<file path="src/rtl/pc_exception_sequencer_if.sv">
// Vector-fetch memory port between the exception sequencer (master) and memory (slave).
// Handshake: mem_req stays high with mem_addr held stable until the cycle in which the
// slave raises mem_ack; mem_rdata is valid in that same cycle and the transfer ends there.
interface pc_exception_sequencer_if;
    logic        mem_req;
    logic [31:0] mem_addr;
    logic        mem_ack;
    logic [7:0]  mem_rdata;

    modport master (
        output mem_req,
        output mem_addr,
        input  mem_ack,
        input  mem_rdata
    );

    modport slave (
        input  mem_req,
        input  mem_addr,
        output mem_ack,
        output mem_rdata
    );
endinterface

</file>
<file path="src/rtl/pc_exception_sequencer.sv">
// Exception entry / return sequencer for the PC/EPC datapath.
// Optional misaligned-PC exception source enabled by defining PC_MISALIGN_EN.
module pc_exception_sequencer #(
    parameter logic [31:0] VEC_OPCODE   = 32'd253,
    parameter logic [31:0] VEC_OVF      = 32'd254,
    parameter logic [31:0] VEC_DIV0     = 32'd255,
    parameter logic [31:0] VEC_MISALIGN = 32'd252
) (
    input  logic                            clk,
    input  logic                            reset,
    input  logic                            exc_opcode,
    input  logic                            exc_ovf,
    input  logic                            exc_div0,
    input  logic                            rfe,
    input  logic [31:0]                     pc_in,
    input  logic [31:0]                     pc_next,
`ifdef PC_MISALIGN_EN
    input  logic                            exc_misalign_chk,
`endif
    pc_exception_sequencer_if.master        mem,
    output logic                            epc_we,
    output logic [31:0]                     epc_wdata,
    output logic                            pc_we,
    output logic [2:0]                      pc_src,
    output logic [1:0]                      cause_sel,
    output logic [7:0]                      pc_vec_byte,
    output logic                            busy,
    output logic                            in_handler,
    output logic                            lost_exc,
    output logic [2:0]                      fsm_state
);

    typedef enum logic [2:0] {
        S_IDLE    = 3'd0,
        S_SAVE    = 3'd1,
        S_REQ     = 3'd2,
        S_LOAD_PC = 3'd3,
        S_RETURN  = 3'd4
    } state_t;

    state_t      state_q, state_d;
    logic [1:0]  cause_q, cause_d;
    logic [7:0]  byte_q, byte_d;
    logic        inh_q, inh_d;
    logic        lost_q, lost_d;

    logic        misalign_hit;
    logic        exc_any;
    logic [1:0]  exc_code;
    logic [31:0] vec_addr;

`ifdef PC_MISALIGN_EN
    logic unused_pc_next;
    assign misalign_hit   = exc_misalign_chk && (pc_next[1:0] != 2'b00);
    assign unused_pc_next = ^pc_next[31:2];
`else
    logic unused_pc_next;
    assign misalign_hit   = 1'b0;
    assign unused_pc_next = ^pc_next;
`endif

    assign exc_any = exc_opcode | exc_ovf | exc_div0 | misalign_hit;

    always_comb begin
        exc_code = 2'd3;
        if (exc_opcode)    exc_code = 2'd0;
        else if (exc_ovf)  exc_code = 2'd1;
        else if (exc_div0) exc_code = 2'd2;
    end

    always_comb begin
        vec_addr = VEC_MISALIGN;
        case (cause_q)
            2'd0:    vec_addr = VEC_OPCODE;
            2'd1:    vec_addr = VEC_OVF;
            2'd2:    vec_addr = VEC_DIV0;
            default: vec_addr = VEC_MISALIGN;
        endcase
    end

    always_ff @(posedge clk or negedge reset) begin
        if (!reset) begin
            state_q <= S_IDLE;
            cause_q <= 2'd0;
            byte_q  <= 8'd0;
            inh_q   <= 1'b0;
            lost_q  <= 1'b0;
        end else begin
            state_q <= state_d;
            cause_q <= cause_d;
            byte_q  <= byte_d;
            inh_q   <= inh_d;
            lost_q  <= lost_d;
        end
    end

    always_comb begin
        state_d = state_q;
        cause_d = cause_q;
        byte_d  = byte_q;
        inh_d   = inh_q;
        lost_d  = lost_q;

        // A handler is already running, so any new exception would nest: record it as lost.
        if (state_q != S_IDLE && exc_any && inh_q) lost_d = 1'b1;

        case (state_q)
            S_IDLE: begin
                if (exc_any) begin
                    if (inh_q) begin
                        lost_d = 1'b1;
                    end else begin
                        cause_d = exc_code;
                        state_d = S_SAVE;
                    end
                end else if (rfe && inh_q) begin
                    state_d = S_RETURN;
                end
            end
            S_SAVE: state_d = S_REQ;
            S_REQ: begin
                if (mem.mem_ack) begin
                    byte_d  = mem.mem_rdata;
                    inh_d   = 1'b1;
                    state_d = S_LOAD_PC;
                end
            end
            S_LOAD_PC: state_d = S_IDLE;
            S_RETURN: begin
                // Leaving the handler clears the sticky flag even if a pulse lands here.
                inh_d   = 1'b0;
                lost_d  = 1'b0;
                state_d = S_IDLE;
            end
            default: state_d = S_IDLE;
        endcase
    end

    assign busy         = (state_q != S_IDLE);
    assign epc_we       = (state_q == S_SAVE);
    assign epc_wdata    = pc_in - 32'd4;
    assign mem.mem_req  = (state_q == S_REQ);
    assign mem.mem_addr = (state_q == S_REQ) ? vec_addr : 32'd0;
    assign pc_we        = (state_q == S_LOAD_PC) || (state_q == S_RETURN);
    assign pc_src       = (state_q == S_LOAD_PC) ? 3'd3 :
                          (state_q == S_RETURN)  ? 3'd4 : 3'd0;
    assign cause_sel    = cause_q;
    assign pc_vec_byte  = byte_q;
    assign in_handler   = inh_q;
    assign lost_exc     = lost_q;
    assign fsm_state    = state_q;

endmodule
</file>
<file path="src/flat_wrapper.sv">
// flat-port wrapper written by rule: the top's interface ports become plain ports
module pc_exception_sequencer_flat 
#(
    parameter logic [31:0] VEC_OPCODE   = 32'd253,
    parameter logic [31:0] VEC_OVF      = 32'd254,
    parameter logic [31:0] VEC_DIV0     = 32'd255,
    parameter logic [31:0] VEC_MISALIGN = 32'd252
)
  (clk, reset, exc_opcode, exc_ovf, exc_div0, rfe, pc_in, pc_next, epc_we, epc_wdata, pc_we, pc_src, cause_sel, pc_vec_byte, busy, in_handler, lost_exc, fsm_state, mem_mem_req, mem_mem_addr, mem_mem_ack, mem_mem_rdata);
  pc_exception_sequencer_if mem_i ();
  input  logic clk;
  input  logic reset;
  input  logic exc_opcode;
  input  logic exc_ovf;
  input  logic exc_div0;
  input  logic rfe;
  input  logic [31:0] pc_in;
  input  logic [31:0] pc_next;
  output logic epc_we;
  output logic [31:0] epc_wdata;
  output logic pc_we;
  output logic [2:0] pc_src;
  output logic [1:0] cause_sel;
  output logic [7:0] pc_vec_byte;
  output logic busy;
  output logic in_handler;
  output logic lost_exc;
  output logic [2:0] fsm_state;
  output wire logic [$bits(mem_i.mem_req)-1:0] mem_mem_req;
  output wire logic [$bits(mem_i.mem_addr)-1:0] mem_mem_addr;
  input wire logic [$bits(mem_i.mem_ack)-1:0] mem_mem_ack;
  input wire logic [$bits(mem_i.mem_rdata)-1:0] mem_mem_rdata;
  assign mem_mem_req = mem_i.mem_req;
  assign mem_mem_addr = mem_i.mem_addr;
  assign mem_i.mem_ack = mem_mem_ack;
  assign mem_i.mem_rdata = mem_mem_rdata;
  pc_exception_sequencer #(.VEC_OPCODE(VEC_OPCODE), .VEC_OVF(VEC_OVF), .VEC_DIV0(VEC_DIV0), .VEC_MISALIGN(VEC_MISALIGN)) u_core (.clk(clk), .reset(reset), .exc_opcode(exc_opcode), .exc_ovf(exc_ovf), .exc_div0(exc_div0), .rfe(rfe), .pc_in(pc_in), .pc_next(pc_next), .mem(mem_i), .epc_we(epc_we), .epc_wdata(epc_wdata), .pc_we(pc_we), .pc_src(pc_src), .cause_sel(cause_sel), .pc_vec_byte(pc_vec_byte), .busy(busy), .in_handler(in_handler), .lost_exc(lost_exc), .fsm_state(fsm_state));
endmodule
</file>
<file path="config.mk">
export PLATFORM = asap7
export DESIGN_NAME = pc_exception_sequencer_flat
export DESIGN_NICKNAME = d
export VERILOG_FILES = /design/src/rtl/pc_exception_sequencer_if.sv /design/src/rtl/pc_exception_sequencer.sv /design/src/flat_wrapper.sv
export SDC_FILE = /design/constraint.sdc
export NUM_CORES = 1
export LEC_CHECK = 0
export ABC_AREA = 1
export BUFFER_PORTS_ARGS = -buffer_cell BUFx2_ASAP7_75t_R
export CAP_MARGIN = 20
export CORE_MARGIN = 1.2
export CORE_UTILIZATION = 33
export CORNER = WC
export CTS_CLUSTER_SIZE = 40
export DETAILED_ROUTE_END_ITERATION = 6
export MAX_ROUTING_LAYER = M5
export PLACE_DENSITY = 0.69
export SLEW_MARGIN = 20
export SYNTH_ARGS = -nofsm -noshare
export SYNTH_HDL_FRONTEND = slang
export SYNTH_SLANG_ARGS = --single-unit
</file>
<file path="constraint.sdc">
# times in ps, capacitances in fF
create_clock -name clk -period 330 [get_ports clk]
set_input_delay 33 -clock clk [delete_from_list [all_inputs] [get_ports clk]]
set_output_delay 33 -clock clk [all_outputs]
set_load 1 [all_outputs]
</file>
# --- After elaboration in Yosys (flattened, before gate mapping) ---
# Cells that the tools add are included.
op_classes:
  n_mux: 18
  add_sub_neg: 1
  reduce_logical: 12
  bitwise: 3
  n_eq_ne: 9
op_table:
  columns: ["cell", "n"]
  rows:
  - ["$sub 32x3->32 const B", 1]
  - ["$mux 3", 6]
  - ["$pmux 3 s3", 1]
  - ["$mux 8", 1]
  - ["$eq 3x2->1 const B", 2]
  - ["$pmux 2 s3", 1]
  - ["$reduce_and 3->1", 2]
  - ["$mux 1", 5]
  - ["$mux 2", 2]
  - ["$pmux 1 s2", 2]
  - ["$reduce_and 2->1", 2]
  - ["$eq 3x1->1 const B", 1]
  - ["$eq 3x3->1 const B", 1]
  - ["$logic_and 1x1->1", 3]
  - ["$logic_not 3->1", 1]
  - ["$ne 3x1->1 const B", 1]
  - ["$ne 3x3->1 const B", 1]
  - ["$reduce_bool 3->1", 1]
  - ["$eq 2x1->1 const B", 1]
  - ["$eq 2x2->1 const B", 1]
  - ["$logic_not 2->1", 1]
  - ["$ne 2x1->1 const B", 1]
  - ["$or 1x1->1", 2]
  - ["$reduce_bool 2->1", 1]
  - ["other kinds (2)", 2]
word_totals:
  inputBits: 79
  reg_bits: 15
  out_inout_bits: 86
  wordCells: 48

# --- Depth between registers and ports, before layout ---
# Gate-level depths: netlist of the first run.
depth:
  word_depth: 8
  depth_mapped: 6
  depth_no_buf: 6

# --- Least setup slack after synthesis of the first run ---
# OpenSTA, ideal clock, no wires.
synth_path:
  kind: "flip-flop to flip-flop"
  from: "register u_core.state_q[1], in the netlist u_core.fsm_state[1]"
  to: "register u_core.byte_q[0], in the netlist u_core.pc_vec_byte[0]"
  required_time_ps: 294.9
  slack_ps: -10.0
  arrival_time_ps: 304.9
  setup_ps: 35.1
  n_path_buf: 1
  synth_period_minus_slack_ps: 340.0
  stages_incl_launch_ff: 6
  cell_sequence: "DFFASRHQNx1 INVx4 AND3x1 BUFx6f AND3x1 AO21x1"
synth_between:
  elab_chain_cells: 2
synth_rtl:
  columns: ["element", "line", "text"]
  rows:
  - ["from (decl)", "pc_exception_sequencer.sv:41", "state_t state_q, state_d;"]
  - ["from (signal assigned)", "pc_exception_sequencer.sv:89", "state_q <= state_d;"]
  - ["$eq 3x2->1", null, null]
  - ["net mem_mem_req", "flat_wrapper.sv:29", "output wire logic [$bits(mem_i.mem_req)-1:0] mem_mem_req;"]
  - ["$reduce_and 2->1 (no source line)", null, null]
  - ["to (signal assigned)", "pc_exception_sequencer.sv:91", "byte_q <= byte_d;"]
  - ["to (decl)", "pc_exception_sequencer.sv:43", "logic [7:0] byte_q, byte_d;"]
# The timed path passes the listed nets, and every way through them passes these cells.
# A chain may end at the register's enable or synchronous reset.

# --- Final worst setup path of the first run ---
layout_path:
  from: "register u_core.state_q[1], in the netlist u_core.fsm_state[1]"
  to: "output port pc_we"
layout_between:
  elab_chain_cells: 2
  word_cells_on_any_way: 3
  cone_classes: "eq/ne (2); reduce/logical (1)"
layout_rtl:
  columns: ["element", "line", "text"]
  rows:
  - ["$eq 3x2->1 or $eq 3x3->1 (tied branches)", "pc_exception_sequencer.sv:144", "assign pc_we = (state_q == S_LOAD_PC) || (state_q == S_RETURN);"]
  - ["$logic_or 1x1->1 (*)", "pc_exception_sequencer.sv:144", null]
  - ["to (decl)", "flat_wrapper.sv:21", "output logic pc_we;"]
# Mark *: on every way between the ends. The rest lies on a longest branch, timed or not.

==> results of run 1 <==
-- cell type report --
cell class / count / share of cell area, %
tie: 39 / 4.02
timing repair buffer: 145 / 28.2
multi-input combinational: 178 / 46.2
inverter: 26 / 2.92
clock buffer: 4 / 0.687
sequential: 15 / 13.4
tap: 66 / 4.54
-- layer usage --
layer,GRT usage [%],vias to the layer above,part of all wire [%]
M7,-,-,0
M6,-,0,0
M5,3.76,0,9.9
M4,2.94,81,8.7
M3,13.4,151,47
M2,12.5,1232,34
M1,-,1023,-
-- power by group through the flow --
stage               Clock (mW)  Combinational (mW)  Sequential, mW
floorplan                    0               0.122          0.0794
global placement             0               0.183          0.0788
detailed placement           0               0.185          0.0794
CTS                     0.0231               0.217          0.0773
global route            0.0245               0.248          0.0778
finish                  0.0226               0.236          0.0769
-- cells by family after synthesis --
| kind of cell | count (synthesis) | share of synthesized area, % |
|---|---|---|
| flip-flops | 15 | 20.3 |
| other | 2 | 0.312 |
| AO/OA/AOI/OAI | 37 | 13.9 |
| XOR/XNOR | 19 | 11.0 |
| AND/OR/NAND/NOR | 121 | 40.5 |
| buffers and inverters | 62 | 13.9 |
-- cell usage in the layout, fill, tap and decap left out, types with 6 or more instances in the layout --
| master | instances |
|---|---|
| TIELOx1 | 24 |
| NAND2x1 | 33 |
| XOR2x2 | 6 |
| INVx1 | 23 |
| BUFx2 | 122 |
| BUFx3 | 17 |
| NOR2x1 | 36 |
| TIEHIx1 | 15 |
| XNOR2x2 | 10 |
| AND3x1 | 12 |
| NOR2x2 | 11 |
| NAND2x2 | 12 |
| DFFASRHQNx1 | 15 |
| AO21x1 | 14 |
| OAI21x1 | 22 |
-- what timing repair did --
item / CTS / global route
gates cloned: 0 / 1
gates resized for setup: 29 / 35
endpoints found under the hold margin: 15 / 0
pin swaps: 10 / 16
endpoints found under the setup margin: 18 / 40
hold buffers: 2 / 0
setup buffers: 8 / 9
-- state kept, by name (all words and copies together), names as in the netlist --
signal / count
u_core.pc_vec_byte: 8
u_core.lost_exc: 1
u_core.in_handler: 1
u_core.cause_sel: 2
u_core.fsm_state: 3
-- worst paths after layout --
| kind | start | endpoint | cells after the start |
|---|---|---|---|
| max | u_core.fsm_state[1] | pc_we | 4 |
| min | mem_mem_rdata[4] | u_core.pc_vec_byte[4] | 3 |
| max reg2reg | u_core.fsm_state[1] | u_core.pc_vec_byte[7] | 7 |
| min reg2reg | u_core.cause_sel[1] | u_core.cause_sel[1] | 1 |
| max in group asynchronous | reset | u_core.in_handler | 3 |
| min in group asynchronous | reset | u_core.cause_sel[1] | 3 |
-- per-stage QoR --
| step | hold slack (ps) | std cells | util, % | area, sq um |
|---|---|---|---|---|
| after floorplan | 4.75 | 293 | - | 29.8 |
| after global placement | 50.2 | 449 | 47.0 | 38.2 |
| after detailed placement | 52.5 | 449 | 47.0 | 38.2 |
| after CTS | 12.8 | 463 | 49.4 | 40.2 |
| after global routing | 10.6 | 473 | 52.2 | 42.4 |
| final | 14.6 | 473 | 52.2 | 42.4 |
-- critical path, delay by kind of cell, from the launching register on --
family,cells,cell delay [ps]
flip-flops,1,122
buffers and inverters,2,76
AO/OA/AOI/OAI,1,34
AND/OR/NAND/NOR,1,33
==> metrics.cfg, run 1 <==
[grt]
grt_pass1_vias=2670
gr-usage-all-layers_pct=8.65
gr-total-overflow=0
grt_pass1_wl_mm=1.19
grt_start_max_net_pins=16

[outcome]
status=complete, but fails checks
violations=negative setup slack

[worst_setup_path]
crit_fanout=3
cp-end-kind=output port
reg2reg_slack_ps=-30
path_cells=BUFx3 -> AND3x2 -> AO21x1 -> BUFx2
startpoint_type=flip-flop
arrival_ps=328
cp_slowest_stage_delay_ps=122
crit_type=flip-flop to output port
slowest_stage=DFFASRHQNx1
cp.required_ps=297

[min_path]
hold_path.class=input pin to flip-flop

[placed_design]
io_buffer_count=104
place_hpwl_microns=658
pre_cts_ws_ps=-3.05
place.gp.congestion=0.621

[power_and_ir_drop]
p_clk_share_pct=6.7
powerDensity_nw_per_um2=7920
swShare_pct=38.0
power.switching_uw=128
intPower_uw=208
vdd_drop_max_mv=3.73
combPwrFrac_pct=70.4
p_leak_nw=455
p_seq_share_pct=22.9
finalPower_uw=336

[timing]
finalSetupViolations=24
final.period_utilization_pct=109
clock_skew_ps=3.94
worst_pin_slew_ps=99.3
slew_headroom_pct=69.0
fin_ws_ps=-31.3
drv_slew=0
fmax_ghz=2.77
tns_ps=-473
rsz0062_at_grt=yes
fin_crit_ps=361
hold_violations=0

[cells_and_area]
fillers=467
multi_input_area_sq_um=19.6
drive_gt1_share_pct=49.4
area_growth_syn_to_layout_pct=51.4
nets=487
n_antenna_cell=0
seqCellArea_sq_um=5.69

[cts]
cts_root_buffer=BUFx2
clkSinkCount=15
clk_pin_slew_ps=41
numCtsBuffers=3
cts_tree=done
cts_htree_levels=1
clock_latency_ps=63
cts.path.max_buffers=2

[synthesis]
synthFlopType=DFFASRHQNx1
avgSynthCellArea_sq_um=0.109
synth.top_cell.area_share_pct=20.3
synth_seq_cells=15
syn-instance-count=256
synthDistinctLibCells=27
ys_seq_area_share_pct=20.3
syn_area_sq_um=28.0
synthArstFlopShare_pct=100
yosys-top-cells-area=DFFASRHQNx1, NOR2x1, NAND2x1
synth.most_common_cell=NOR2x1
yosys_warnings=1
netlist.top_cell.by_area=DFFASRHQNx1
synth_common_cells=NOR2x1, NAND2x1, BUFx2, INVx1, OAI21x1

[routing]
wire_per_inst_microns=1.58
drcViolationCount=0
dr.pass1.iters=3
dr.first_iter.drc_count=19
vias=2487
vias_per_cell=5.26
drtAntennaViolNets=0
wl_m3_microns=350
drt-total-wl_microns=746
wl_m2_microns=255
wl_m4_microns=65

[floorplanning]
io_pins=165
die_h_microns=11.6
start_util_pct=34.5
dieArea_sq_um=135
rows=33
core-area_sq_um=81.3
dieWidth_microns=11.6

[flow_run]
drv_cap=0

Power figures use the tool's default switching activity.
==> run 2, diff against run 1 <==
--- a/config.mk
+++ b/config.mk
@@ -6,15 +6,14 @@
 export NUM_CORES = 1
 export LEC_CHECK = 0
 export ABC_AREA = 1
-export BUFFER_PORTS_ARGS = -buffer_cell BUFx2_ASAP7_75t_R
 export CAP_MARGIN = 20
 export CORE_MARGIN = 1.2
 export CORE_UTILIZATION = 33
 export CORNER = WC
 export CTS_CLUSTER_SIZE = 40
 export DETAILED_ROUTE_END_ITERATION = 6
+export DONT_BUFFER_PORTS = 1
 export MAX_ROUTING_LAYER = M5
-export PLACE_DENSITY = 0.69
 export SLEW_MARGIN = 20
 export SYNTH_ARGS = -nofsm -noshare
 export SYNTH_HDL_FRONTEND = slang
==> metrics.cfg, run 2 (synthesis results as in run 1) <==
[cells_and_area]
area_growth_syn_to_layout_pct=16.1  ; was 51.4%
layout_common_cells=NOR2x1, NAND2x1, TIELOx1  ; was BUFx2, NOR2x1, NAND2x1
layout_commonest_cell=NOR2x1  ; was BUFx2
nets=371  ; was 487
seqCellArea_sq_um=5.69  ; unchanged
final_cell_count_no_fill=357  ; was 473
n_antenna_cell=0  ; unchanged
multi_input_area_sq_um=18.9  ; was 19.6 sq um
largest_reg_flops=8  ; unchanged
fillers=416  ; was 467
drive_gt1_share_pct=25.4  ; was 49.4%

[timing]
hold_slack_ps=3.60  ; was 14.6 ps
final.period_utilization_pct=108  ; was 109%
fin_ws_ps=-25.2  ; was -31.3 ps
hold_violations=0  ; unchanged
finalSetupViolations=20  ; was 24
slew_headroom_pct=69.2  ; was 69.0%
fin_crit_ps=355  ; was 361 ps
tns_ps=-228  ; was -473 ps
clock_skew_ps=5.55  ; was 3.94 ps
fmax_ghz=2.82  ; was 2.77 GHz
drv_slew=0  ; unchanged
rsz0062_at_grt=yes  ; unchanged
worst_pin_slew_ps=98.5  ; was 99.3 ps

[power_and_ir_drop]
p_leak_nw=289  ; was 455 nW
finalPower_uw=277  ; was 336 uW
vdd_drop_max_mv=4.49  ; was 3.73 mV
powerDensity_nw_per_um2=8510  ; was 7920 nW/um^2

[routing]
wire_per_inst_microns=1.83  ; was 1.58 microns
wl_m3_microns=269  ; was 350 microns
wl_m2_microns=236  ; was 255 microns
wl_m4_microns=86  ; was 65 microns
dr.first_iter.drc_count=50  ; was 19
drtAntennaViolNets=0  ; unchanged
vias_per_cell=5.73  ; was 5.26
vias=2047  ; was 2487
dr.pass1.iters=4  ; was 3
drt-total-wl_microns=655  ; was 746 microns
drcViolationCount=0  ; unchanged

[cts]
cts_root_buffer=BUFx2  ; unchanged
cts_tree=done  ; unchanged
cts.path.max_buffers=2  ; unchanged
clock_latency_ps=64  ; was 63 ps
cts_htree_levels=1  ; unchanged
numCtsBuffers=3  ; unchanged
clk_pin_slew_ps=43  ; was 41 ps
clkSinkCount=15  ; unchanged

[grt]
grt_start_max_net_pins=16  ; unchanged
gr-total-overflow=0  ; unchanged
grt_pass1_vias=2039  ; was 2670
gr-usage-all-layers_pct=7.28  ; was 8.65%
grt_pass1_wl_microns=988  ; was 1.19 mm

[worst_setup_path]
crit_fanout=5  ; was 3
reg2reg_slack_ps=-18  ; was -30 ps
startpoint_type=flip-flop  ; unchanged
cp-end-kind=output port  ; unchanged
cp_slowest_stage_delay_ps=127  ; was 122 ps
slowest_stage=DFFASRHQNx1  ; unchanged
arrival_ps=322  ; was 328 ps
crit_type=flip-flop to output port  ; unchanged
path_cells=BUFx3 -> AND3x2 -> AO21x1  ; was BUFx3 -> AND3x2 -> AO21x1 -> BUFx2
cp.required_ps=297  ; about the same

[floorplanning]
dieWidth_microns=11.6  ; unchanged
dieArea_sq_um=135  ; unchanged
die_h_microns=11.6  ; unchanged
io_pins=165  ; unchanged
core-area_sq_um=81.3  ; unchanged
rows=33  ; unchanged
start_util_pct=34.5  ; unchanged

[placed_design]
pre_cts_ws_ps=13.0  ; was -3.05 ps
place_hpwl_microns=549  ; was 658 microns
io_buffer_count=0  ; was 104
dp.cells=332  ; was 449
place.gp.congestion=0.554  ; was 0.621

[outcome]
violations=negative setup slack  ; unchanged
status=complete, but fails checks  ; unchanged

[flow_run]
drv_cap=0  ; unchanged

[min_path]
hold_path.class=input pin to flip-flop  ; unchanged

-- run 2: cell types whose count changed in the layout (fill, tap and decap cells not counted), sizes merged --
cell / previous run / this run
BUF: 149 / 33
-- run 2: stage by stage --
step,utilization (%),cell area [sq um]
floorplan,-,29.8
global placement,36.5,29.7
detailed placement,36.5,29.7
CTS,39.4,32.0
global route,40.0,32.5
finish,40.0,32.5
-- run 2: timing repair --
action / in CTS / in global routing
resized for setup: 16 / 7
endpoints found under the setup margin: 14 / 24
endpoints found under the hold margin: 25 / 0
setup buffers: 3 / 2
hold buffers: 15 / 0
cloned: 0 / 1
pin swaps: 1 / 6
-- run 2: critical path: cells and delay by family, from the launching register on --
| kind | cells | cell delay, ps |
|---|---|---|
| flops | 1 | 127 |
| simple gates | 1 | 51 |
| buf+inv | 1 | 48 |
| compound gates | 1 | 32 |
-- run 2: cell type report --
type	instances	share of cell area, %
Tap cell	66	5.91
Sequential cell	15	17.5
Timing Repair Buffer	29	8.15
Multi-Input combinational cell	178	58.2
Inverter	26	3.72
Clock buffer	4	1.30
Tie cell	39	5.24
-- run 2: final timing paths --
path / start / end / depth (start not counted)
min in group asynchronous: reset / u_core.pc_vec_byte[2] / 3
min reg2reg: u_core.cause_sel[1] / u_core.cause_sel[1] / 1
min: rfe / u_core.fsm_state[0] / 3
max: u_core.fsm_state[1] / pc_we / 3
max in group asynchronous: reset / u_core.lost_exc / 3
max reg2reg: u_core.fsm_state[1] / u_core.pc_vec_byte[4] / 6
-- run 2: power by group --
part | switching [mW] | internal (mW) | leakage [nW]
logic | 0.0839 | 0.0844 | 247
registers | 0.0115 | 0.0661 | 35.4
clock network | 0.0136 | 0.0172 | 7.07
total | 0.109 | 0.168 | 289
-- run 2: per-layer routing --
metal	up-vias	share of wire, %	GRT usage [%]
M1	792	-	-
M2	1020	36	11.6
M3	169	41	10.1
M4	66	13	3.00
M5	0	9.5	2.94
M6	0	0	-
M7	-	0	-
==> run 3, diff against run 2 <==
--- a/config.mk
+++ b/config.mk
@@ -7,7 +7,7 @@
 export LEC_CHECK = 0
 export ABC_AREA = 1
 export CAP_MARGIN = 20
-export CORE_MARGIN = 1.2
+export CORE_MARGIN = 1
 export CORE_UTILIZATION = 33
 export CORNER = WC
 export CTS_CLUSTER_SIZE = 40
==> metrics.cfg, run 3 (synthesis results as in run 1) <==
[outcome]
status=complete, but fails checks  ; unchanged
violations=negative setup slack  ; unchanged

[timing]
finalSetupViolations=15  ; was 20
tns_ps=-160  ; was -228 ps
worst_pin_slew_ps=97.4  ; was 98.5 ps
hold_slack_ps=6.22  ; was 3.60 ps
fin_ws_ps=-15.4  ; was -25.2 ps
final.period_utilization_pct=105  ; was 108%
drv_slew=0  ; unchanged
fin_crit_ps=345  ; was 355 ps
slew_headroom_pct=69.6  ; was 69.2%
hold_violations=0  ; unchanged
clock_skew_ps=5.91  ; was 5.55 ps
rsz0062_at_grt=yes  ; unchanged
fmax_ghz=2.89  ; was 2.82 GHz

[power_and_ir_drop]
p_seq_share_pct=28.8  ; was 28.0%
p_clk_share_pct=8.4  ; was 11.1%
swShare_pct=39.9  ; was 39.3%
combPwrFrac_pct=62.9  ; was 60.8%
powerDensity_nw_per_um2=8090  ; was 8510 nW/um^2
finalPower_uw=262  ; was 277 uW
power.switching_uw=104  ; was 109 uW
vdd_drop_max_mv=3.33  ; was 4.49 mV
intPower_uw=157  ; was 168 uW
p_leak_nw=282  ; was 289 nW

[grt]
gr-usage-all-layers_pct=7.71  ; was 7.28%
grt_pass1_wl_microns=970  ; was 988 microns
grt_start_max_net_pins=16  ; unchanged
gr-total-overflow=0  ; unchanged
grt_pass1_vias=2105  ; was 2039

[worst_setup_path]
crit_top_cell=BUFx6f
crit_type=flip-flop to output port  ; unchanged
r2r_start=u_core.fsm_state[1]  ; unchanged
reg2reg_depth=7  ; was 6
r2r-end=u_core.pc_vec_byte[5]  ; was u_core.pc_vec_byte[4]
reg2reg_slack_ps=-14  ; was -18 ps
slowest_stage=DFFASRHQNx1  ; unchanged
critPathBufInv=4  ; was 1
cp.required_ps=297  ; about the same
arrival_ps=312  ; was 322 ps
startpoint_type=flip-flop  ; unchanged
cp_slowest_stage_delay_ps=99  ; was 127 ps
path_cells=BUFx6f -> INVx4 -> AND3x4 -> BUFx6f -> BUFx6f  ; was BUFx3 -> AND3x2 -> AO21x1
cp-end-kind=output port  ; unchanged
crit_fanout=6  ; was 5
crit_family=buffers and inverters  ; was flip-flops

[placed_design]
place_area_sq_um=29.6  ; was 29.7 sq um
place_hpwl_microns=540  ; was 549 microns
pre_cts_ws_ps=2.62  ; was 13.0 ps
dp.cells=331  ; was 332
io_buffer_count=0  ; unchanged
place.gp.congestion=0.596  ; was 0.554

[cts]
cts_tree=done  ; unchanged
clk_pin_slew_ps=40  ; was 43 ps
numCtsBuffers=3  ; unchanged
clkSinkCount=15  ; unchanged
cts.path.max_buffers=2  ; unchanged
cts_htree_levels=1  ; unchanged
clock_latency_ps=62  ; was 64 ps
cts_root_buffer=BUFx2  ; unchanged

[routing]
vias_per_cell=5.78  ; was 5.73
dr.pass1.iters=2  ; was 4
wire_per_inst_microns=1.75  ; was 1.83 microns
drcViolationCount=0  ; unchanged
drtAntennaViolNets=0  ; unchanged
dr.first_iter.drc_count=29  ; was 50
drt-total-wl_microns=629  ; was 655 microns
vias=2082  ; was 2047

[cells_and_area]
layout_common_cells=NOR2x1, NAND2x1, BUFx2  ; was NOR2x1, NAND2x1, TIELOx1
area_growth_syn_to_layout_pct=15.3  ; was 16.1%
nets=374  ; was 371
fin_area_sq_um=32.3  ; was 32.5 sq um
fillers=433  ; was 416
multi_input_area_sq_um=18.8  ; was 18.9 sq um
final_cell_count_no_fill=360  ; was 357
n_antenna_cell=0  ; unchanged
layout_commonest_cell=NOR2x1  ; unchanged
largest_reg_flops=8  ; unchanged
drive_gt1_share_pct=25.5  ; was 25.4%
post-route-util_pct=39.5  ; was 40.0%
seqCellArea_sq_um=5.69  ; unchanged

[flow_run]
drv_cap=0  ; unchanged

[floorplanning]
io_pins=165  ; unchanged
dieWidth_microns=11.2  ; was 11.6 microns
core-area_sq_um=81.8  ; was 81.3 sq um
die_h_microns=11.2  ; was 11.6 microns
start_util_pct=34.3  ; was 34.5%
rows=33  ; unchanged
dieArea_sq_um=126  ; was 135 sq um

[min_path]
hold_path.class=input pin to flip-flop  ; unchanged
hold_path_end=u_core.fsm_state[0]  ; unchanged
whs_path_depth=3  ; unchanged
min_from=rfe  ; unchanged

run 3: how the worst max path moves through the flow:
stage / start / to / depth (start not counted)
floorplan: u_core.fsm_state[1] / u_core.pc_vec_byte[0] / 5
global placement: u_core.fsm_state[1] / u_core.pc_vec_byte[3] / 5
detailed placement: u_core.fsm_state[1] / u_core.pc_vec_byte[0] / 5
CTS: u_core.fsm_state[1] / mem_mem_req / 5
global route: u_core.fsm_state[1] / mem_mem_req / 5
finish: u_core.fsm_state[1] / mem_mem_req / 5
run 3: final cells by class:
type,count,share of cell area [%]
repair buffers,32,8.48
inverters,26,3.74
flip-flops and latches,15,17.6
multi-input cells,178,58.1
tie cells,39,5.28
well taps,66,5.95
clock buffers,4,0.902
run 3: worst register-to-register path, delay by kind of cell, from the launching register on:
kind / cells / stage delay, ps
AND/OR/NAND/NOR: 2 / 78
flip-flops: 1 / 99
buffers and inverters: 4 / 112
AO/OA/AOI/OAI: 1 / 26
run 3: repair_timing:
| item | in CTS | in global routing |
|---|---|---|
| setup buffers | 8 | 1 |
| pin swaps | 2 | 2 |
| hold buffers | 14 | 1 |
| hold endpoints to repair | 24 | 1 |
| endpoints found under the setup margin | 21 | 26 |
| gates cloned | 0 | 1 |
| resized for setup | 9 | 5 |
run 3: power by group through the flow:
| stage | logic [mW] | clock network, mW | registers [mW] |
|---|---|---|---|
| after floorplan | 0.122 | 0 | 0.0794 |
| after global placement | 0.130 | 0 | 0.0791 |
| final | 0.164 | 0.0219 | 0.0752 |
| after detailed placement | 0.130 | 0 | 0.0794 |
| after global routing | 0.174 | 0.0239 | 0.0764 |
| after CTS | 0.159 | 0.0225 | 0.0753 |
run 3: per-layer routing:
metal	up-vias	wire, microns	global-route usage [%]
M7	-	0	-
M6	0	0	-
M4	73	97	3.49
M5	0	58	2.85
M3	183	264	11.1
M1	800	-	-
M2	1026	208	11.8
